--- src/rtl/tf_call_responder.sv ---
// Callee side of a task/function call channel: header, serial argument beats, one response beat.
// Optional saturating call/error statistics are enabled by defining TFCALL_STATS_EN.
module tf_call_responder #(
  parameter int DW    = 8,
  parameter int CNT_W = 16
) (
  input  logic          clk,
  input  logic          rst,
  input  logic          req_valid,
  output logic          req_ready,
  input  logic [2:0]    req_func,
  input  logic [1:0]    req_argc,
  input  logic          req_stmt,
  input  logic          req_void,
  input  logic          arg_valid,
  output logic          arg_ready,
  input  logic [DW-1:0] arg_data,
  output logic          rsp_valid,
  input  logic          rsp_ready,
  output logic [DW-1:0] rsp_data,
  output logic [1:0]    rsp_err,
  output logic          rsp_task
`ifdef TFCALL_STATS_EN
  ,
  output logic [CNT_W-1:0] call_count,
  output logic [CNT_W-1:0] err_count
`endif
);

  typedef enum logic [1:0] {IDLE, ARGS, EXEC, RESP} state_t;

  localparam logic [1:0] ERR_OK      = 2'd0;
  localparam logic [1:0] ERR_UNDEF   = 2'd1;
  localparam logic [1:0] ERR_ARITY   = 2'd2;
  localparam logic [1:0] ERR_CONTEXT = 2'd3;

  state_t        state_q, state_d;
  logic [2:0]    func_q, func_d;
  logic [1:0]    err_q, err_d;
  logic [1:0]    rem_q, rem_d;
  logic [1:0]    idx_q, idx_d;
  // A third beat only ever arrives on an arity error, so it is drained but not stored.
  logic [DW-1:0] arg_q [2];
  logic [DW-1:0] arg_d [2];
  logic [DW-1:0] rsp_data_q, rsp_data_d;
  logic [1:0]    rsp_err_q, rsp_err_d;
  logic          rsp_task_q, rsp_task_d;

  function automatic logic [1:0] check_call(input logic [2:0] f, input logic [1:0] argc,
                                            input logic stmt, input logic vd);
    logic [1:0] arity;
    logic       is_task;
    logic       defined;
    arity   = 2'd0;
    is_task = 1'b0;
    defined = 1'b1;
    case (f)
      3'd0:    arity = 2'd2;
      3'd1:    arity = 2'd1;
      3'd2:    arity = 2'd0;
      3'd3:    begin arity = 2'd2; is_task = 1'b1; end
      3'd4:    begin arity = 2'd0; is_task = 1'b1; end
      default: defined = 1'b0;
    endcase
    if (!defined)
      return ERR_UNDEF;
    else if (argc != arity)
      return ERR_ARITY;
    else if ((!is_task && stmt && !vd) || (is_task && !stmt))
      return ERR_CONTEXT;
    else
      return ERR_OK;
  endfunction

  always_ff @(posedge clk or posedge rst) begin
    if (rst) begin
      state_q    <= IDLE;
      func_q     <= '0;
      err_q      <= '0;
      rem_q      <= '0;
      idx_q      <= '0;
      arg_q[0]   <= '0;
      arg_q[1]   <= '0;
      rsp_data_q <= '0;
      rsp_err_q  <= '0;
      rsp_task_q <= 1'b0;
    end else begin
      state_q    <= state_d;
      func_q     <= func_d;
      err_q      <= err_d;
      rem_q      <= rem_d;
      idx_q      <= idx_d;
      arg_q[0]   <= arg_d[0];
      arg_q[1]   <= arg_d[1];
      rsp_data_q <= rsp_data_d;
      rsp_err_q  <= rsp_err_d;
      rsp_task_q <= rsp_task_d;
    end
  end

  always_comb begin
    state_d    = state_q;
    func_d     = func_q;
    err_d      = err_q;
    rem_d      = rem_q;
    idx_d      = idx_q;
    arg_d[0]   = arg_q[0];
    arg_d[1]   = arg_q[1];
    rsp_data_d = rsp_data_q;
    rsp_err_d  = rsp_err_q;
    rsp_task_d = rsp_task_q;
    case (state_q)
      IDLE: begin
        if (req_valid) begin
          func_d  = req_func;
          err_d   = check_call(req_func, req_argc, req_stmt, req_void);
          rem_d   = req_argc;
          idx_d   = 2'd0;
          state_d = (req_argc != 2'd0) ? ARGS : EXEC;
        end
      end
      ARGS: begin
        if (arg_valid) begin
          if (idx_q == 2'd0) arg_d[0] = arg_data;
          if (idx_q == 2'd1) arg_d[1] = arg_data;
          idx_d = idx_q + 2'd1;
          rem_d = rem_q - 2'd1;
          if (rem_q == 2'd1) state_d = EXEC;
        end
      end
      EXEC: begin
        rsp_err_d  = err_q;
        rsp_data_d = '0;
        rsp_task_d = 1'b0;
        if (err_q == ERR_OK) begin
          case (func_q)
            3'd0:    rsp_data_d = arg_q[0] + arg_q[1];
            3'd1:    rsp_data_d = {{(DW/2){1'b0}}, arg_q[0][DW/2-2:0], 1'b0};
            3'd2:    rsp_data_d = DW'(1);
            default: rsp_task_d = 1'b1;
          endcase
        end
        state_d = RESP;
      end
      RESP: begin
        if (rsp_ready) state_d = IDLE;
      end
      default: state_d = IDLE;
    endcase
  end

  // req_ready is held low while reset is asserted, rising only once it deasserts.
  assign req_ready = (state_q == IDLE) && !rst;
  assign arg_ready = (state_q == ARGS);
  assign rsp_valid = (state_q == RESP);
  assign rsp_data  = rsp_data_q;
  assign rsp_err   = rsp_err_q;
  assign rsp_task  = rsp_task_q;

`ifdef TFCALL_STATS_EN
  logic [CNT_W-1:0] call_cnt_q;
  logic [CNT_W-1:0] err_cnt_q;

  always_ff @(posedge clk or posedge rst) begin
    if (rst) begin
      call_cnt_q <= '0;
      err_cnt_q  <= '0;
    end else if (rsp_valid && rsp_ready) begin
      if (call_cnt_q != {CNT_W{1'b1}}) call_cnt_q <= call_cnt_q + 1'b1;
      if (rsp_err_q != ERR_OK && err_cnt_q != {CNT_W{1'b1}}) err_cnt_q <= err_cnt_q + 1'b1;
    end
  end

  assign call_count = call_cnt_q;
  assign err_count  = err_cnt_q;
`endif

endmodule
--- config.mk ---
export PLATFORM = ihp-sg13g2
export DESIGN_NAME = tf_call_responder
export DESIGN_NICKNAME = d
export VERILOG_FILES = /design/src/rtl/tf_call_responder.sv
export SDC_FILE = /design/constraint.sdc
export NUM_CORES = 1
export LEC_CHECK = 0
export ABC_AREA = 1
export BUFFER_PORTS_ARGS = -buffer_cell sg13g2_buf_2
export CORE_ASPECT_RATIO = 0.7
export CORE_MARGIN = 17
export CORE_UTILIZATION = 55
export CTS_CLUSTER_DIAMETER = 100
export DETAILED_ROUTE_END_ITERATION = 10
export PLACE_DENSITY = 0.92
export RECOVER_POWER = 100
export SLEW_MARGIN = 20
export SYNTH_ARGS = -nofsm -noshare
export SYNTH_HDL_FRONTEND = slang
export SYNTH_SLANG_ARGS = --single-unit
--- constraint.sdc ---
create_clock -name clk -period 1.6 [get_ports clk]
set_clock_uncertainty 0.15 [all_clocks]
set_input_delay 0 -clock clk [delete_from_list [all_inputs] [get_ports clk]]
set_output_delay 0 -clock clk [all_outputs]
set_load 0.01 [all_outputs]
==> metrics.cfg, run 1 <==
[worst_setup_path]
arrival_ns=1.51
required_ns=1.56
endpoint_kind=register
cp_slowest_cell=dlygate4sd3_1
cp_top_family=buffers and inverters
crit_fanout=4
crit_type=in2reg
cp_num_buf_inv=4
start_kind=input port
cp_cell_sequence=dlygate4sd3_1 > buf_2 > inv_1 > nand3_1 > o21ai_1 > nand2_1 > o21ai_1 > dlygate4sd3_1 > nand2_1 > nand2_1 > o21ai_1
max_stage_delay_ns=0.41

[cts]
cts_made_buffers=9
clkSinkCount=38
insertion_delay_ns=0.23
cts_tree=done
cts_htree_levels=3
clk_pin_slew_ns=0.04
cts-root-buf=buf_4
clock_path_buffers=2

[layout]
final_core_util_pct=71.39
final_area_um2=4382
nets=337
drive_gt1_share_pct=13.56
antenna_cells=0
area_growth_pct=23.59

[global_route]
antenna_found_initial=0
grt_pass1_wl_um=11450
grt-ovfl-total=0
grt_pass1_vias=1818
grtUsageTotal_pct=7.850
grt_start_max_net_pins=9

[detailed_routing]
post_drt_wl_per_cell_um=23.02
ant_nets=0
drt_pass1_iterations=4
metal2_length_um=3640
wl_metal3_um=3040
wirelength_um=7296
vias_per_cell=5.943
detail_route.iter0.violations=126
via_count=1884
drc=0
routed-wl-metal4_um=614

[timing]
finalHoldViolations=0
rsz0062_at_grt=false
finalCritPeriodShare_pct=96.66
setup_viol=0
hold_slack_ns=0.1393
finalSetupTns_ns=0
timing.fmax_ghz=0.6466
worst_pin_slew_ns=0.2354
period_needed_ns=1.547
maxSlewHeadroom_pct=90.61
drv_fanout=0
maxSlewViolCount=0

[floorplan]
coreArea_um2=6138
dieWidth_um=130.0
row_count=17
nWellTaps=0
ios=34
die_area_um2=13150
start_util_pct=57.76
fp.dieH_um=101.2

[synthesis]
syn-num-nets=260
ys_seq_area_share_pct=52.51
syn_area_um2=3545
synthTopCellsByArea=dfrbpq_1 53%, o21ai_1 8.2%, nand2_1 7.6%
synthCells=240
yosys.area.top_type_share_pct=52.51
ys_seq_elements=38
ys_types=22
yosysWarnings=1
yosysTopAreaCell=dfrbpq_1
synth_area_per_cell_um2=14.77

[worst_hold_path]
hp-class=reg2reg

[job]
cap_violations=0

[placed_design]
port_buffers=33
place.gp.congestion=0.5002
placed_area_um2=3905
hpwl_um=4774

[pwr]
irDropWorstVdd_uv=8149
pwr-share-comb_pct=32.9
p_per_area_nw_per_um2=864.0
intPower_mw=2.611
swShare_pct=31.02
seqPwrFrac_pct=55.8
clock_power_share_pct=11.4
power.switching_mw=1.174
leakagePower_nw=138.7

[outcome]
outcome=finished clean

==> logic make-up after synthesis <==
| logic type | Yosys count | share of synthesized area, % |
|---|---|---|
| and+or+nand+nor | 98 | 23.34 |
| AOI/OAI and AO/OA | 54 | 14.02 |
| buffers and inverters | 42 | 6.858 |
| DFF | 38 | 52.51 |
| xor gates and xnor gates | 8 | 3.275 |
==> state kept, by name (all words and copies together), names as in the netlist <==
signal	cells
rem_q	2
rsp_data	8
func_q	3
err_q	2
state_q	2
idx_q	2
arg_q	16
rsp_task	1
rsp_err	2
==> layout by cell type (no fill, tap or decap), drive strengths merged, types with 6 or more instances in the layout <==
master       netlist  routed
nor2              28      28
nand2             48      48
xor2               6       6
a21oi             18      18
dlygate4sd3        0      21
dfrbpq            38      38
inv               38      40
buf                4      58
o21ai             32      32
nand3              7       7
==> synth_stat cells <==
library cell and n:
a21oi_1 18, nand4_1 1, nor2_1 25, xnor2_1 2, nand2_1 37, nand3_1 7
dfrbpq_1 38, and2_1 1, nand3b_1 3, o21ai_1 32, nand2_2 11, inv_1 37
inv_2 1, buf_1 1, nor4_2 1, xor2_1 6, nand2b_1 2, nor2b_1 3
buf_2 3, a22oi_1 4, nor2_2 3, nor3_1 4
==> power by group through the flow <==
stage | sequential [mW] | clock, mW | combinational, mW
6_report | 2.11 | 0.431 | 1.24
5_1_grt | 2.15 | 0.478 | 1.38
4_1_cts | 2.11 | 0.429 | 1.21
3_5_place_dp | 2.12 | 0 | 1.14
3_3_place_gp | 2.10 | 0 | 1.09
2_1_floorplan | 2.09 | 0 | 0.815
==> worst register-to-register path, stage by stage, from the launching register on <==
cell           delay, ns
dfrbpq_1            0.25
inv_1               0.08
nor2_2              0.14
inv_2               0.07
a21oi_1             0.10
nor3_1              0.07
inv_1               0.06
o21ai_1             0.08
dlygate4sd3_1       0.40
==> per-layer routing <==
metal / track usage, % / part of all wire, % / vias to the layer above
Metal3: 11.72 / 42 / 88
Metal1: - / - / 952
Metal4: 0.6410 / 8.4 / 0
Metal2: 20.26 / 50 / 844
Metal5: 0 / 0 / -
==> path summary, 6_finish.rpt <==
check	startpoint	to	slack, ns	depth (start not counted)
worst min-delay path	rsp_task$_DFFE_PP0P_	rsp_task$_DFFE_PP0P_	0.14	2
worst max-delay path	req_func[2]	err_q[1]$_DFFE_PP0P_	0.05	11
worst min register to register	rsp_task$_DFFE_PP0P_	rsp_task$_DFFE_PP0P_	0.14	2
min in group asynchronous	rst	err_q[1]$_DFFE_PP0P_	0.38	3
worst max register to register	state_q[0]$_DFFE_PP0P_	state_q[1]$_DFFE_PP0P_	0.09	8
max in group asynchronous	rst	arg_q[0]$_DFFE_PP0P_	0.62	4
==> cell type report <==
type | count | area, um2
inverters | 38 | 208.7
clock inverters | 2 | 10.89
fillers | 286 | 1756
repair buffers | 70 | 733.0
flip-flops and latches | 38 | 1862
clock buffers | 9 | 130.6
multi-input cells | 160 | 1437
==> metrics by stage <==
step	total power [mW]	cells	worst slack, ns
after floorplan	2.900	240	0.3537
after global placement	3.185	282	0.3120
after detailed placement	3.257	282	0.2382
after CTS	3.744	314	0.1446
after global routing	4.010	317	0.004586
final	3.786	317	0.05348
==> repair_timing <==
item	4_1_cts	5_1_grt
resized for setup	0	2
setup buffers	0	3
endpoints found under the hold margin	29	0
endpoints found under the setup margin	0	3
hold buffers	21	0
(Power assumes the default switching activity.)
==> inputs of run 2 (changes only) <==
--- a/config.mk
+++ b/config.mk
@@ -5,14 +5,13 @@
 export SDC_FILE = /design/constraint.sdc
 export NUM_CORES = 1
 export LEC_CHECK = 0
-export ABC_AREA = 1
 export BUFFER_PORTS_ARGS = -buffer_cell sg13g2_buf_2
 export CORE_ASPECT_RATIO = 0.7
 export CORE_MARGIN = 17
 export CORE_UTILIZATION = 55
 export CTS_CLUSTER_DIAMETER = 100
 export DETAILED_ROUTE_END_ITERATION = 10
-export PLACE_DENSITY = 0.92
+export PLACE_DENSITY = 0.91
 export RECOVER_POWER = 100
 export SLEW_MARGIN = 20
 export SYNTH_ARGS = -nofsm -noshare
==> metrics.cfg, run 2 <==
[floorplan]
nWellTaps=0  ; unchanged
coreArea_um2=6292  ; +2.5%
die_area_um2=13620  ; +3.6%
ios=34  ; unchanged
start_util_pct=59.23  ; +1.5 points
fp.dieH_um=102.9  ; +1.7%
row_count=17  ; unchanged
dieWidth_um=132.4  ; +1.9%

[global_route]
grtUsageTotal_pct=7.887  ; +0.037 points
grt_pass1_vias=1887  ; +3.8%
grt-ovfl-total=0  ; unchanged
grt_pass1_wl_um=11960  ; +4.5%
antenna_found_initial=0  ; unchanged
grt_start_max_net_pins=9  ; unchanged

[synthesis]
yosys.area.top_type_share_pct=49.95  ; -2.6 points
syn-num-nets=237  ; -8.8%
yosysWarnings=1  ; unchanged
synth_area_per_cell_um2=17.17  ; +16%
synthCells=217  ; -9.6%
yosysTopAreaCell=dfrbpq_1
ys_types=28  ; +27%
yosysMostFrequentCell=dfrbpq_1
synth_common_cells=38 x dfrbpq_1, 24 x o21ai_1, 21 x mux2_1
synthTopCellsByArea=dfrbpq_1 50%, mux2_1 10%, o21ai_1 5.8%
ys_dominant_reg_cell=dfrbpq_1
ys_seq_area_share_pct=49.95  ; -2.6 points
syn_area_um2=3727  ; +5.1%
ys_seq_elements=38  ; unchanged

[layout]
layout.cells.most_common=dfrbpq_1
nets=306  ; -9.2%
antenna_cells=0  ; unchanged
final_core_util_pct=71.51  ; +0.12 points
top_register=arg_q
area_growth_pct=20.74
largest_register_ffs=16  ; unchanged
final_cell_mix=38 x dfrbpq_1, 24 x o21ai_1, 24 x buf_2
fill_cells=285  ; -0.35%
drive_gt1_share_pct=12.59  ; -0.98 points
instances_no_fill=286  ; -9.8%

[detailed_routing]
vias_per_cell=6.416  ; +8.0%
post_drt_wl_per_cell_um=25.72  ; +12%
drc=0  ; unchanged
drt_pass1_iterations=4  ; unchanged
via_count=1835  ; -2.6%
detail_route.iter0.violations=162  ; +29%
wirelength_um=7355  ; +0.81%
ant_nets=0  ; unchanged

[worst_setup_path]
r2r-end=state_q[1]$_DFFE_PP0P_
worst_path_most_repeated_cell=o21ai_1
crit_end=state_q[1]$_DFFE_PP0P_
worstSetupStartpoint=state_q[0]$_DFFE_PP0P_
cp.depth=7  ; -4
required_ns=1.55  ; about the same
max_stage_delay_ns=0.39  ; -0.02 ns
start_kind=register
worstReg2RegStart=state_q[0]$_DFFE_PP0P_
arrival_ns=1.46  ; -0.05 ns
cp_cell_sequence=inv_2 > buf_2 > nand2_1 > o21ai_1 > o21ai_1 > a22oi_1 > dlygate4sd3_1
r2r_cells=7  ; -1
ff2ff_setup_slack_ns=0.1  ; about the same
cp_slowest_cell=dlygate4sd3_1
cp_top_family=buffers and inverters
crit_type=reg2reg
endpoint_kind=register
crit_fanout=7  ; +3
cp_num_buf_inv=3  ; -1

[cts]
insertion_delay_ns=0.23  ; about the same
cts_made_buffers=9  ; unchanged
clock_path_buffers=2  ; unchanged
cts_tree=done
clk_pin_slew_ns=0.04  ; about the same
clkSinkCount=38  ; unchanged
cts-root-buf=buf_4
cts_htree_levels=3  ; unchanged

[placed_design]
port_buffers=33  ; unchanged
hpwl_um=5020  ; +5.1%
place.gp.congestion=0.4659  ; -6.9%
dp_cells=256  ; -9.2%

[timing]
finalHoldViolations=0  ; unchanged
period_needed_ns=1.501  ; -0.04572 ns
maxSlewViolCount=0  ; unchanged
maxSlewHeadroom_pct=86.34  ; -4.3 points
timing.fmax_ghz=0.6663  ; +3.0%
finalCritPeriodShare_pct=93.80  ; -2.9 points
setup_viol=0  ; unchanged
worst_pin_slew_ns=0.3425  ; +0.1071 ns
drv_fanout=0  ; unchanged

[pwr]
irDropWorstVdd_uv=3733  ; -54%
p_per_area_nw_per_um2=873.9  ; +1.1%
leakagePower_nw=144.8  ; +4.4%

[worst_hold_path]
hp-class=in2reg
whs_path_depth=6  ; +4

[job]
cap_violations=0  ; unchanged

[outcome]
outcome=finished clean

[run 2: layout make-up]
cell class | count | area, um2 | share of cell area [%]
clock inverters | 2 | 10.89 | 0.2419
repair buffers | 65 | 687.7 | 15.28
inverters | 11 | 61.69 | 1.371
multi-input cells | 161 | 1747 | 38.83
flip-flops and latches | 38 | 1862 | 41.37
clock buffers | 9 | 130.6 | 2.903
[run 2: report_power, final]
part	switching [mW]	total, mW	internal, mW
sequential	0.309	2.21	1.90
combinational	0.651	1.30	0.652
clock	0.214	0.424	0.210
[run 2: what timing repair did]
action,CTS,global route
resized for setup,0,2
hold buffers,19,0
setup buffers,0,0
setup endpoints to repair,0,2
endpoints found under the hold margin,30,0
[run 2: per-layer routing]
metal	track usage [%]	wire (um)	up-vias
Metal1	-	-	931
Metal2	20.54	3675	827
Metal3	11.96	3189	75
Metal4	0.1381	470	2
Metal5	0	19	-
[run 2: tightest hold or removal path: stages]
cell,delay (ns)
buf_2,0.05
nor2b_1,0.04
nand3b_1,0.06
nand3_1,0.08
o21ai_1,0.11
o21ai_1,0.05
[run 2: worst min path at each step]
stage                          from                      to
final                      req_void    err_q[1]$_DFFE_PP0P_
after global routing       req_void    err_q[1]$_DFFE_PP0P_
after detailed placement  rsp_ready  state_q[1]$_DFFE_PP0P_
after floorplan                 rst               req_ready
after global placement    rsp_ready  state_q[1]$_DFFE_PP0P_
after CTS                  req_void    err_q[1]$_DFFE_PP0P_
[run 2: through the flow]
step | setup WS, ns | total power [mW] | hold WS [ns] | area, um2 | TNS (ns)
final | 0.09921 | 3.932 | 0.06077 | 4500 | 0
after global routing | -0.001580 | 4.178 | 0.09106 | 4500 | -0.001580
after CTS | 0.02847 | 3.905 | 0.04907 | 4518 | 0
after detailed placement | 0.1673 | 3.424 | -0.001598 | 4066 | 0
after global placement | 0.2352 | 3.350 | -0.006122 | 4066 | 0
after floorplan | 0.3009 | 3.039 | -0.1141 | 3727 | 0
[run 2: cell families after synthesis]
family          synth area share [%]
mux                            10.76
buf+inv                        3.165
simple gates                   17.63
xor+xnor                       4.285
compound gates                 14.21
flops                          49.95
==> inputs of run 3 (changes only) <==
--- a/config.mk
+++ b/config.mk
@@ -6,7 +6,7 @@
 export NUM_CORES = 1
 export LEC_CHECK = 0
 export BUFFER_PORTS_ARGS = -buffer_cell sg13g2_buf_2
-export CORE_ASPECT_RATIO = 0.7
+export CORE_ASPECT_RATIO = 1.2
 export CORE_MARGIN = 17
 export CORE_UTILIZATION = 55
 export CTS_CLUSTER_DIAMETER = 100
==> constraint.sdc (replaced) <==
create_clock -name clk -period 1.6 [get_ports clk]
set_clock_uncertainty 0.15 [all_clocks]
set_input_delay 0 -clock clk [delete_from_list [all_inputs] [get_ports clk]]
set_output_delay 0 -clock clk [all_outputs]
set_load 0.1 [all_outputs]
==> metrics.cfg, run 3 (synthesis results as in run 2) <==
[worst_setup_path]
cp_slowest_cell=dlygate4sd3_1
cp_top_family=buffers and inverters
max_stage_delay_ns=0.40  ; about the same
cp_cell_sequence=inv_1 > nand2_1 > a21o_1 > a21oi_1 > o21ai_1 > dlygate4sd3_1
crit_type=reg2reg
endpoint_kind=register
cp_num_buf_inv=2  ; -1
required_ns=1.56  ; about the same
start_kind=register
crit_fanout=7  ; unchanged
arrival_ns=1.43  ; -0.03 ns

[floorplan]
die_area_um2=13550  ; -0.48%
fp.dieH_um=124.2  ; +21%
coreArea_um2=6468  ; +2.8%
dieWidth_um=109.1  ; -18%
ios=34  ; unchanged
start_util_pct=57.62  ; -1.6 points
row_count=23  ; +6
nWellTaps=0  ; unchanged

[detailed_routing]
wirelength_um=6610  ; -10%
post_drt_wl_per_cell_um=22.64  ; -12%
ant_nets=0  ; unchanged
drt_pass1_iterations=4  ; unchanged
vias_per_cell=6.308  ; -1.7%
drc=0  ; unchanged
detail_route.iter0.violations=104  ; -36%
via_count=1842  ; +0.38%

[timing]
worst_pin_slew_ns=0.4261  ; +0.08359 ns
finalCritPeriodShare_pct=92.04  ; -1.8 points
drv_fanout=0  ; unchanged
rsz0062_at_grt=false
maxSlewViolCount=0  ; unchanged
period_needed_ns=1.473  ; -0.02819 ns
timing.fmax_ghz=0.6791  ; +1.9%
maxSlewHeadroom_pct=83.01  ; -3.3 points
setup_viol=0  ; unchanged
finalHoldViolations=0  ; unchanged
finalSetupTns_ns=0  ; unchanged

[global_route]
grt-ovfl-total=0  ; unchanged
antenna_found_initial=0  ; unchanged
grt_pass1_vias=1800  ; -4.6%
grtUsageTotal_pct=7.185  ; -0.70 points
grt_start_max_net_pins=9  ; unchanged
grt_pass1_wl_um=10990  ; -8.1%

[pwr]
p_per_area_nw_per_um2=952.7  ; +9.0%
irDropWorstVdd_uv=7384  ; +98%
power_mw=4.323  ; +10%
leakagePower_nw=150.7  ; +4.1%

[placed_design]
port_buffers=33  ; unchanged
hpwl_um=4799  ; -4.4%
place.gp.congestion=0.4699  ; +0.86%
dp_cells=261  ; +2.0%

[layout]
nets=312  ; +2.0%
final_cell_mix=38 x dfrbpq_1, 34 x buf_1, 24 x o21ai_1
largest_register_ffs=16  ; unchanged
top_register=arg_q
area_growth_pct=21.76
antenna_cells=0  ; unchanged
drive_gt1_share_pct=9.589  ; -3.0 points
instances_no_fill=292  ; +2.1%
layout.cells.most_common=dfrbpq_1

[cts]
cts_htree_levels=3  ; unchanged
cts_setup_buffers=0  ; unchanged
clkSinkCount=38  ; unchanged
insertion_delay_ns=0.22  ; about the same
cts_made_buffers=9  ; unchanged
clock_path_buffers=2  ; unchanged
cts-root-buf=buf_4
clk_pin_slew_ns=0.04  ; about the same
cts_tree=done

[job]
cap_violations=0  ; unchanged

[worst_hold_path]
hp-class=in2reg

[outcome]
outcome=finished clean

-- run 3: cell types whose count changed in the layout (fill, tap and decap cells not counted) --
| cell | delta |
|---|---|
| inv_1 | +1 |
| dlygate4sd3_1 | +1 |
| buf_2 | -7 |
| buf_1 | +12 |
| inv_2 | -1 |
-- run 3: area by class of cell --
cell class              count  area (um2)
clock inverters             2       10.89
flip-flops and latches     38        1862
repair buffers             71       727.6
clock buffers               9       130.6
fillers                   305        1931
inverters                  11       59.88
multi-input cells         161        1747
-- run 3: final timing paths --
kind	startpoint	endpoint	slack, ns	depth (start not counted)
worst max-delay path	state_q[0]$_DFFE_PP0P_	rem_q[0]$_DFFE_PP0P_	0.13	6
worst min-delay path	req_void	err_q[1]$_DFFE_PP0P_	0.06	6
worst max register to register	state_q[0]$_DFFE_PP0P_	rem_q[0]$_DFFE_PP0P_	0.13	6
worst min register to register	rsp_data[5]$_DFFE_PP0P_	rsp_data[5]$_DFFE_PP0P_	0.13	2
max in group asynchronous	rst	arg_q[2]$_DFFE_PP0P_	0.42	5
min in group asynchronous	rst	state_q[0]$_DFFE_PP0P_	0.35	3
-- run 3: where the power goes --
group	switching (mW)	internal [mW]
logic	1.08	0.668
registers	0.261	1.90
clock network	0.206	0.210
-- run 3: routing by layer --
layer | wire [um] | track usage, % | vias to the layer above
Metal5 | 0 | 0 | -
Metal4 | 220 | 0 | 0
Metal3 | 2581 | 9.508 | 51
Metal2 | 3808 | 20.83 | 845
Metal1 | - | - | 946
-- run 3: repair_timing --
item	in CTS	in global routing
hold endpoints to repair	31	0
resized for setup	0	0
setup endpoints to repair	0	0
hold buffers	20	0
-- run 3: stage by stage --
stage / hold slack [ns] / worst slack (ns) / utilization [%] / instance area (um2)
2_1_floorplan: -0.08110 / 0.08927 / - / 3727
3_3_place_gp: 0.0006050 / 0.2382 / 63.42 / 4102
3_5_place_dp: -0.005373 / 0.2017 / 63.42 / 4102
4_1_cts: 0.05377 / 0.1718 / 70.66 / 4570
5_1_grt: 0.09330 / 0.02979 / 70.15 / 4538
6_report: 0.05942 / 0.1274 / 70.15 / 4538
-- run 3: worst register-to-register path: stages (launching register included) --
cell and delay [ns]:
dfrbpq_1 0.23, inv_1 0.13, nand2_1 0.09, a21o_1 0.19
a21oi_1 0.10, o21ai_1 0.07, dlygate4sd3_1 0.40
